===== config.mk =====
export PLATFORM = asap7
export DESIGN_NAME = bit_deser
export DESIGN_NICKNAME = d
export VERILOG_FILES = /design/src/rtl/bit_deser.sv
export SDC_FILE = /design/constraint.sdc
export NUM_CORES = 1
export LEC_CHECK = 0
export BUFFER_PORTS_ARGS = -buffer_cell BUFx2_ASAP7_75t_R
export CORE_MARGIN = 1
export CORE_UTILIZATION = 50
export CORNER = BC
export DETAILED_ROUTE_END_ITERATION = 10
export GPL_TIMING_DRIVEN = 0
export PLACE_DENSITY_LB_ADDON = 0.05
export SLEW_MARGIN = 20
export SYNTH_ARGS = -nofsm -noshare
export SYNTH_HDL_FRONTEND = slang
export SYNTH_SLANG_ARGS = --single-unit

===== constraint.sdc =====
# times in ps, capacitances in fF
create_clock -name clk -period 160 [get_ports clk]
set_input_delay 32 -clock clk [delete_from_list [all_inputs] [get_ports clk]]
set_output_delay 32 -clock clk [all_outputs]
set_load 0.5 [all_outputs]

===== src/rtl/bit_deser.sv =====
// bit_deser: serial-to-parallel deserializer with frame alignment.
// Hunts the incoming bit stream for the SYNC word. Once it finds SYNC, it
// assembles WIDTH-bit words, MSB first, into a single-entry output buffer
// with a valid/ready handshake. A word that completes while the buffer is
// still full is dropped, and the sticky overflow flag records the drop.
module bit_deser #(
    parameter int               WIDTH = 8,
    parameter logic [WIDTH-1:0] SYNC  = WIDTH'(8'hBC)
) (
    input  logic             clk,
    input  logic             reset,
    input  logic             bit_in,
    input  logic             bit_valid,
    input  logic             resync,
    input  logic             word_ready,
    output logic [WIDTH-1:0] word_out,
    output logic             word_valid,
    output logic             locked,
    output logic             overflow
);

    localparam int CW = (WIDTH > 1) ? $clog2(WIDTH) : 1;
    localparam logic [CW-1:0] LAST_BIT = CW'(WIDTH - 1);

    typedef enum logic {
        HUNT   = 1'b0,
        LOCKED = 1'b1
    } state_t;

    state_t           state_q, state_d;
    logic [WIDTH-1:0] win_q, win_d;
    logic [CW-1:0]    cnt_q, cnt_d;
    logic [WIDTH-1:0] asm_q, asm_d;
    logic [WIDTH-1:0] word_q, word_d;
    logic             valid_q, valid_d;
    logic             ovf_q, ovf_d;

    logic [WIDTH-1:0] winShift;
    logic [WIDTH-1:0] asmShift;

    assign winShift = {win_q[WIDTH-2:0], bit_in};
    assign asmShift = {asm_q[WIDTH-2:0], bit_in};

    // State register: every piece of state clears as soon as reset goes low.
    always_ff @(posedge clk or negedge reset) begin
        if (!reset) begin
            state_q <= HUNT;
            win_q   <= '0;
            cnt_q   <= '0;
            asm_q   <= '0;
            word_q  <= '0;
            valid_q <= 1'b0;
            ovf_q   <= 1'b0;
        end else begin
            state_q <= state_d;
            win_q   <= win_d;
            cnt_q   <= cnt_d;
            asm_q   <= asm_d;
            word_q  <= word_d;
            valid_q <= valid_d;
            ovf_q   <= ovf_d;
        end
    end

    // Next-state logic. The output handshake runs independently of the
    // framing logic. A resync request overrides the bit on the same edge.
    always_comb begin
        state_d = state_q;
        win_d   = win_q;
        cnt_d   = cnt_q;
        asm_d   = asm_q;
        word_d  = word_q;
        valid_d = valid_q;
        ovf_d   = ovf_q;

        if (valid_q && word_ready) begin
            valid_d = 1'b0;
        end

        if (resync) begin
            state_d = HUNT;
            win_d   = '0;
            cnt_d   = '0;
            asm_d   = '0;
            ovf_d   = 1'b0;
        end else if (bit_valid) begin
            unique case (state_q)
                HUNT: begin
                    win_d = winShift;
                    if (winShift == SYNC) begin
                        state_d = LOCKED;
                        cnt_d   = '0;
                    end
                end
                LOCKED: begin
                    asm_d = asmShift;
                    if (cnt_q == LAST_BIT) begin
                        cnt_d = '0;
                        if (!valid_q || word_ready) begin
                            word_d  = asmShift;
                            valid_d = 1'b1;
                        end else begin
                            ovf_d = 1'b1;
                        end
                    end else begin
                        cnt_d = cnt_q + 1'b1;
                    end
                end
                default: state_d = HUNT;
            endcase
        end
    end

    assign word_out   = word_q;
    assign word_valid = valid_q;
    assign locked     = (state_q == LOCKED);
    assign overflow   = ovf_q;

endmodule

==> flow_summary_export.csv, run 1 <==
group,metric,value,unit
timing,worstMarginPinSlew,90.31,ps
critical_path,crit_fanout,5,
critical_path,start_kind,"register",
drt,wl_m2,113,um
cells_and_area,drive_gt1_frac,0.3333,
floorplan,fp.dieW,8.257,um
critical_path,r2r_setup_slack,-7,ps
power_and_ir_drop,p_int,248.6,uW
global_routing,grt_use_m3,0.1407,
yosys,post_synth.cell_area_avg,0.1592,um2
global_routing,use_m4,0.01720,
global_routing,grt_pass1_wl,551,um
cells_and_area,final_cells,224,
cts,cts-root-buf,"BUFx2",
cells_and_area,n_antenna_cell,0,
cts,cts_buffers,3,
global_routing,globalRouteOverflowTotal,0,
floorplan,start_util,0.5308,
run_status,status,"complete, but fails checks",
drt,drt-vias-per-instance,5.746,
critical_path,reg2reg_depth,5,
place,dpl.hpwl,224.9,um
yosys,netlist.area_leader.share,0.5421,
critical_path,cp_cell_sequence,"NOR2x1 > OR5x1 > BUFx6f > AND2x2 > AOI21x1",
cts,clk_pin_slew,33,ps
drt,wl_m3,175,um
floorplan,die_area,68.18,um2
critical_path,r2r_end,"word_out[1]$_DFFE_PN0P_",
place,gp_congestion,0.4841,
critical_path,endpoint_kind,"register",
timing,fin_crit,166.7,ps
cts,h-tree-depth,1,
floorplan,dieHeight,8.257,um
critical_path,crit_end,"word_out[1]$_DFFE_PN0P_",
timing,final.period_utilization,1.042,
hold_path,hp-class,"input port to register",
cells_and_area,areaGrowthSynthToFinish,25.54,%
power_and_ir_drop,p_seq_frac,0.505,
timing,setup_violations,8,
power_and_ir_drop,p_leak,0.01261,uW
global_routing,track_usage,0.06238,
floorplan,coreArea,36.89,um2
floorplan,ioPinCount,17,
drt,wl_m4,25,um
timing,setup-tns-final,-48.43,ps
critical_path,crit_path_top_delay_cell,"DFFASRHQNx1",
drt,ant_nets,0,
yosys,synth_ff_type,"DFFASRHQNx1",
cts,clockBufferDepth,2,
timing,skew,3.408,ps
floorplan,rows,22,
timing,hold-worst-slack,2.199,ps
yosys,syn-cell-area,19.58,um2
drt,drc_errors,0,
critical_path,timing.rr.start,"word_valid$_DFF_PN0_",
global_routing,grt.busiest_layer,"M3",
drt,wl,325,um
timing,slew_viol_final,0,
yosys,synth_warnings,1,
power_and_ir_drop,comb_power_share,0.128,
timing,rsz0062_at_grt,"true",
critical_path,crit_start,"word_valid$_DFF_PN0_",
timing,fmax,5999,MHz
yosys,async_reset_ff_frac,1.000,
global_routing,first_global_vias,1290,
power_and_ir_drop,cellPowerDensity,14590,nW/um2
yosys,yosysSeqAreaShare,0.5421,
drt,first_pass_iters,3,
cts,cts_tree,"done",
power_and_ir_drop,p_switching,109.9,uW
place,place_inst,209,
timing,final.setup.worst_slack,-6.681,ps
yosys,yosysTopAreaCell,"DFFASRHQNx1",
critical_path,crit_type,"register to register",
run,cap_violations,0,
cells_and_area,layout_common_cells,"DFFASRHQNx1, TIEHIx1, BUFx2, INVx1, BUFx3",
yosys,syn_inst,123,
power_and_ir_drop,netSwitchingFraction,0.3066,
cells_and_area,nets,187,
drt,avgRoutedWirePerCell,1.451,um
global_routing,grt_max_degree,29,
yosys,yosys-top-cells-area,"DFFASRHQNx1, OAI22x1, AOI21x1",
cts,cts.sinks,28,
run_status,violations,"setup timing",
timing,hold_violations,0,
cts,clk_latency,38,ps
yosys,ys_seq_elements,28,
drt,drtIter0Drc,30,
critical_path,worst_ep_arrival_time,191,ps
critical_path,cp.required,184,ps
drt,routed-via-count,1287,
timing,slew_headroom,0.7178,
place,portBuffers,15,
global_routing,grt_use_m2,0.1229,
power_and_ir_drop,pwr-share-clk,0.366,
power_and_ir_drop,vdd_drop_max,4870,uV
yosys,synth.distinct_cells,22,
critical_path,critPathMaxStageDelay,57,ps
==> power by group through the flow <==
stage,registers [uW],logic (uW),clock network [uW]
final,181,46.1,131
after floorplan,187,29.4,0
after global placement,188,39.7,0
after CTS,182,43.4,133
after global routing,182,48.6,139
after detailed placement,188,40.4,0
==> stage by stage <==
stage	instance area, um2	power, uW	setup WS (ps)	utilization
2_1_floorplan	20.76	216.7	-10.54	-
3_3_place_gp	23.14	227.5	-18.61	0.6273
3_5_place_dp	23.14	228.2	-19.86	0.6273
4_1_cts	24.36	358.2	-14.19	0.6605
5_1_grt	24.58	369.0	-10.21	0.6664
6_report	24.58	358.6	-6.681	0.6664
==> logic make-up after synthesis <==
logic type / Yosys count / synth area share
compound gates: 32 / 0.2010
other cells: 1 / 0.002234
simple gates: 35 / 0.1757
flops: 28 / 0.5421
buf+inv: 27 / 0.07893
==> worst max-delay path, delay by kind of cell (launching register included) <==
kind | cells | cell delay, ps
flops | 1 | 57
buf+inv | 1 | 17
compound gates | 1 | 8
simple gates | 3 | 69
==> synthesized netlist by cell type, types with 3 or more instances <==
cell type and instances:
OA211x2 8, AOI21x1 9, DFFASRHQNx1 28, OR5x1 4
BUFx2 4, AO21x1 3, NOR2x1 3, AND2x2 7
NAND2x1 10, OAI22x1 8, OR3x1 3, INVx1 20
OA21x2 3
==> per-layer routing <==
metal,part of all wire,up-vias
M4,0.077,12
M6,0,0
M3,0.54,58
M7,0,-
M2,0.35,719
M1,-,498
M5,0.034,0
==> repair_timing <==
item / 4_1_cts / 5_1_grt
gates cloned: 1 / 0
endpoints found under the hold margin: 1 / 0
gates resized for setup: 5 / 1
pin swaps: 3 / 2
hold buffers: 1 / 0
setup endpoints to repair: 11 / 10
setup buffers: 6 / 4
==> final cells by class <==
| type | count | area, um2 |
|---|---|---|
| fill | 201 | 12.31 |
| inverter | 20 | 0.9040 |
| multi-input combinational | 67 | 7.494 |
| timing repair buffer | 27 | 2.129 |
| tie | 28 | 1.225 |
| sequential | 28 | 10.61 |
| buffer | 6 | 0.5395 |
| clock buffer | 4 | 0.3937 |
| tap | 44 | 1.283 |
==> sequential cells by signal (all words and copies together), names as in the netlist <==
| signal | cells |
|---|---|
| locked | 1 |
| word_out | 8 |
| cnt_q | 3 |
| asm_q | 7 |
| overflow | 1 |
| win_q | 7 |
| word_valid | 1 |
==> worst min-delay path by stage <==
| stage | cells past startpoint | endpoint | start | slack [ps] |
|---|---|---|---|---|
| final | 2 | overflow$_DFFE_PN0P_ | resync | 2 |
| after global routing | 2 | overflow$_DFFE_PN0P_ | resync | 1 |
| after CTS | 2 | overflow$_DFFE_PN0P_ | resync | 2 |
| after detailed placement | 1 | overflow$_DFFE_PN0P_ | overflow$_DFFE_PN0P_ | 41 |
| after global placement | 1 | overflow$_DFFE_PN0P_ | overflow$_DFFE_PN0P_ | 40 |
| after floorplan | 0 | asm_q[0]$_DFFE_PN0P_ | reset | 15 |
No activity file was read; power rests on OpenSTA's default activity.
==> run 2, diff against run 1 <==
- CTS_BUF_LIST: not set -> BUFx16f_ASAP7_75t_R
==> flow_summary_export.csv, run 2 (synthesis gave the netlist of run 1 again) <==
group,metric,value,unit
drt,wl,325,um
cts,ctsHoldBuffers,0,
timing,slew_viol_final,0,
cts,cts_buffers,3,
critical_path,crit_fanout,4,
floorplan,coreArea,36.89,um2
critical_path,start_kind,"register",
critical_path,cp_cell_sequence,"NOR2x1 > OR5x1 > BUFx3 > AND2x4 > AOI21x1",
timing,setup-tns-final,-15.29,ps
cells_and_area,drive_gt1_frac,0.3182,
power_and_ir_drop,p_switching,127.2,uW
place,dpl.hpwl,224.9,um
cells_and_area,areaGrowthSynthToFinish,29.04,%
drt,drt-vias-per-instance,5.945,
floorplan,start_util,0.5308,
timing,fmax,6116,MHz
critical_path,endpoint_kind,"register",
critical_path,crit_path_top_delay_cell,"DFFASRHQNx1",
hold_path,hp-class,"input port to register",
global_routing,first_global_vias,1283,
cells_and_area,final_cells,220,
cts,cts_tree,"done",
place,gp_congestion,0.4841,
drt,first_pass_iters,3,
critical_path,cp.buffers_inverters,1,
timing,hold_violations,0,
cts,cts.sinks,28,
cts,clk_pin_slew,9,ps
power_and_ir_drop,pwr-share-clk,0.540,
run_status,violations,"setup timing",
floorplan,fp.dieW,8.257,um
global_routing,grt_max_degree,29,
drt,ant_nets,0,
cts,clockBufferDepth,2,
drt,drc_errors,0,
power_and_ir_drop,cellPowerDensity,19650,nW/um2
cells_and_area,layout_common_cells,"DFFASRHQNx1, TIEHIx1, INVx1, BUFx2",
timing,fin_crit,163.5,ps
cts,cts-root-buf,"BUFx16f",
drt,avgRoutedWirePerCell,1.477,um
cts,h-tree-depth,1,
floorplan,rows,22,
cells_and_area,fin_util,0.6850,
power_and_ir_drop,vdd_drop_max,8460,uV
run,cap_violations,0,
cts,clk_latency,30,ps
drt,wl_m3,176,um
critical_path,crit_type,"register to register",
power_and_ir_drop,p_int,369.4,uW
critical_path,path_delay_family,"simple AND/OR/NAND/NOR gates",
timing,worstMarginPinSlew,89.96,ps
timing,skew,1.765,ps
power_and_ir_drop,p_leak,0.01324,uW
cells_and_area,nets,183,
critical_path,cp.required,176,ps
critical_path,worst_ep_arrival_time,179,ps
timing,rsz0062_at_grt,"true",
drt,routed-via-count,1308,
power_and_ir_drop,comb_power_share,0.090,
run_status,status,"complete, but fails checks",
place,place_inst,209,
drt,wl_m2,110,um
floorplan,ioPinCount,17,
power_and_ir_drop,netSwitchingFraction,0.2562,
cells_and_area,n_antenna_cell,0,
critical_path,critPathMaxStageDelay,52,ps
timing,setup_violations,8,
timing,slew_headroom,0.7189,
timing,final.period_utilization,1.022,
drt,drtIter0Drc,40,
place,portBuffers,15,
timing,hold-worst-slack,11.10,ps
cells_and_area,fillers,197,
global_routing,grt_pass1_wl,551,um
drt,wl_m4,26,um
cells_and_area,largest_register_ffs,8,
global_routing,track_usage,0.06358,
floorplan,die_area,68.18,um2
global_routing,globalRouteOverflowTotal,0,
floorplan,dieHeight,8.257,um
power_and_ir_drop,p_seq_frac,0.370,
timing,final.setup.worst_slack,-3.503,ps
-- run 2: changes by cell type in the layout (fill, tap and decap cells not counted) --
cell     previous run  this run
INVx3               1         0
INVx2               0         1
INVx1              19        20
AND2x2              5         0
NOR3x1              1         0
BUFx16f             0         3
BUFx8               1         0
AND2x4              2         7
BUFx3              13        10
BUFx2              22        18
NOR3x2              0         1
-- run 2: per-stage QoR --
step	total power [uW]	cell area, um2	setup slack, ps
floorplan	216.7	20.76	-10.54
global placement	227.5	23.14	-18.61
detailed placement	228.2	23.14	-19.86
CTS	497.2	24.98	-11.60
global route	507.7	25.27	-7.234
finish	496.6	25.27	-3.503
-- run 2: per-layer routing --
layer / track usage / share of wire / vias up
M1: - / - / 489
M6: 0 / 0 / 0
M3: 0.1412 / 0.54 / 69
M7: 0 / 0 / -
M5: 0.02255 / 0.034 / 0
M4: 0.02273 / 0.080 / 14
M2: 0.1223 / 0.34 / 736
-- run 2: power groups by stage --
stage                     Combinational, uW  Clock [uW]  Sequential [uW]
after floorplan                        29.4           0              187
after global placement                 39.7           0              188
after detailed placement               40.4           0              188
after CTS                              42.8         270              184
after global routing                   47.1         277              184
final                                  44.7         268              184
-- run 2: final cells by class --
type	count	area (um2)	share of cell area
Buffer	6	0.5395	0.02135
Clock inverter	1	0.05832	0.002308
Sequential cell	28	10.61	0.4201
Timing Repair Buffer	23	1.793	0.07098
Inverter	20	0.8748	0.03462
Tie cell	28	1.225	0.04847
Multi-Input combinational cell	67	7.917	0.3133
Tap cell	44	1.283	0.05078
Clock buffer	3	0.9623	0.03808
-- run 2: worst reg2reg max path, stage by stage (launching register included) --
cell and delay (ps):
DFFASRHQNx1 52, NOR2x1 15, OR5x1 40, BUFx3 21, AND2x4 15, AOI21x1 8
-- run 2: what timing repair did --
item                                    in CTS  in global routing
gates cloned                                 1                  0
gates resized for setup                      6                  4
pin swaps                                    2                  3
setup buffers                                5                  2
endpoints found under the setup margin       9                 14
-- run 2: final timing paths --
path	slack [ps]	start	end	cells past startpoint
hold reg to reg	40	overflow$_DFFE_PN0P_	overflow$_DFFE_PN0P_	1
min in group asynchronous	16	reset	cnt_q[1]$_DFFE_PN0P_	1
setup / recovery	-4	word_valid$_DFF_PN0_	word_out[7]$_DFFE_PN0P_	5
setup reg to reg	-4	word_valid$_DFF_PN0_	word_out[7]$_DFFE_PN0P_	5
hold / removal	11	word_ready	word_valid$_DFF_PN0_	2
max in group asynchronous	125	reset	asm_q[4]$_DFFE_PN0P_	1
==> run 3, diff against run 2 <==
==> constraint.sdc (replaced) <==
# times in ps, capacitances in fF
create_clock -name clk -period 160 [get_ports clk]
set_input_delay 16 -clock clk [delete_from_list [all_inputs] [get_ports clk]]
set_output_delay 16 -clock clk [all_outputs]
set_load 0.5 [all_outputs]
==> flow_summary_export.csv, run 3 (synthesis gave the netlist of run 1 again) <==
group,metric,value,unit
cts,cts-root-buf,"BUFx16f",
timing,setup_violations,8,
cells_and_area,fin_util,0.6889,
drt,ant_nets,0,
timing,hold-worst-slack,-0.1390,ps
global_routing,globalRouteOverflowTotal,0,
cts,clockBufferDepth,2,
power_and_ir_drop,vdd_drop_max,8460,uV
floorplan,ioPinCount,17,
critical_path,worst_ep_arrival_time,179,ps
cells_and_area,largest_register_ffs,8,
floorplan,die_area,68.18,um2
power_and_ir_drop,p_leak,0.01333,uW
drt,drt-vias-per-instance,5.892,
cells_and_area,final_cells,222,
timing,slew_headroom,0.7190,
global_routing,grt_pass1_wl,558,um
critical_path,crit_start,"word_valid$_DFF_PN0_",
timing,hold_violations,1,
timing,fmax,6114,MHz
cts,cts.sinks,28,
timing,slew_viol_final,0,
floorplan,coreArea,36.89,um2
floorplan,rows,22,
floorplan,start_util,0.5308,
critical_path,endpoint_kind,"register",
drt,routed-via-count,1308,
timing,skew,1.602,ps
cts,clk_latency,30,ps
global_routing,first_global_vias,1289,
cts,cts_tree,"done",
critical_path,timing.rr.start,"word_valid$_DFF_PN0_",
critical_path,cp.required,176,ps
run,cap_violations,0,
critical_path,start_kind,"register",
hold_path,hp-class,"input port to asynchronous set/reset pin",
place,place_inst,209,
critical_path,crit_type,"register to register",
cts,cts_buffers,3,
floorplan,dieHeight,8.257,um
global_routing,grt_max_degree,29,
cells_and_area,layout_common_cells,"DFFASRHQNx1, TIEHIx1, INVx1, BUFx2",
cts,h-tree-depth,1,
cts,clk_pin_slew,10,ps
drt,avgRoutedWirePerCell,1.473,um
timing,fin_crit,163.6,ps
drt,wl_m3,176,um
cells_and_area,drive_gt1_frac,0.3258,
timing,final.period_utilization,1.022,
drt,wl_m4,26,um
critical_path,r2r_setup_slack,-4,ps
timing,final.setup.worst_slack,-3.556,ps
drt,drtIter0Drc,43,
critical_path,crit_fanout,4,
cells_and_area,n_antenna_cell,0,
drt,first_pass_iters,3,
timing,worstMarginPinSlew,89.93,ps
drt,wl,327,um
run_status,status,"complete, but fails checks",
drt,wl_m2,113,um
floorplan,fp.dieW,8.257,um
timing,setup-tns-final,-15.87,ps
place,gp_congestion,0.4841,
critical_path,reg2reg_depth,5,
critical_path,r2r_end,"word_out[7]$_DFFE_PN0P_",
run_status,violations,"hold timing, setup timing",
cells_and_area,areaGrowthSynthToFinish,29.78,%
drt,drc_errors,0,
global_routing,track_usage,0.06423,
cells_and_area,nets,185,
power_and_ir_drop,cellPowerDensity,19580,nW/um2
place,portBuffers,15,
critical_path,crit_end,"word_out[7]$_DFFE_PN0P_",
timing,rsz0062_at_grt,"true",
place,dpl.hpwl,224.9,um
-- run 3: cell count changes in the layout (fill, tap and decap cells not counted) --
cell,change
BUFx2,+2
-- run 3: worst min-delay path by stage --
stage | slack [ps] | end | cells after the start | start
5_1_grt | 3 | cnt_q[1]$_DFFE_PN0P_ | 1 | reset
3_3_place_gp | 25 | word_valid$_DFF_PN0_ | 2 | word_ready
4_1_cts | 1 | cnt_q[1]$_DFFE_PN0P_ | 1 | reset
6_report | -0.1 | cnt_q[1]$_DFFE_PN0P_ | 1 | reset
3_5_place_dp | 25 | word_valid$_DFF_PN0_ | 2 | word_ready
2_1_floorplan | -0.9 | asm_q[0]$_DFFE_PN0P_ | 0 | reset
-- run 3: metrics by stage --
stage	total power, uW	setup WS (ps)	instance area [um2]
floorplan	216.7	-10.54	20.76
global placement	227.5	-18.61	23.14
detailed placement	228.2	-19.86	23.14
CTS	498.2	-11.60	25.12
global route	508.9	-7.234	25.41
finish	497.6	-3.556	25.41
-- run 3: area by class of cell --
type / count / area [um2]
Tie cell: 28 / 1.225
Clock inverter: 1 / 0.05832
Clock buffer: 3 / 0.9623
Timing Repair Buffer: 25 / 1.939
Sequential cell: 28 / 10.61
Inverter: 20 / 0.8748
Multi-Input combinational cell: 67 / 7.917
Buffer: 6 / 0.5395
Fill cell: 196 / 11.47
Tap cell: 44 / 1.283
-- run 3: power breakdown --
group | leakage (uW) | switching, uW | internal (uW)
clock network | 0.00101 | 94.8 | 174
logic | 0.00926 | 28.9 | 16.8
registers | 0.00306 | 3.73 | 180
total | 0.0133 | 127 | 370
-- run 3: critical path, stage by stage, from the launching register on --
cell         delay, ps
DFFASRHQNx1         52
NOR2x1              14
OR5x1               40
BUFx3               20
AND2x4              15
AOI21x1              8
-- run 3: repair_timing --
item / CTS / global route
pin swaps: 2 / 3
cloned: 1 / 0
hold buffers: 2 / 0
endpoints found under the setup margin: 9 / 14
gates resized for setup: 6 / 4
endpoints found under the hold margin: 3 / 0
setup buffers: 5 / 2
-- run 3: routing by layer --
metal  global-route usage  share of wire  up-vias
M3                 0.1426           0.54       75
M1                      -              -      493
M4                0.02273          0.080       14
M7                      0              0        -
M5                0.02255          0.034        0
M2                 0.1240           0.35      726
M6                      0              0        0
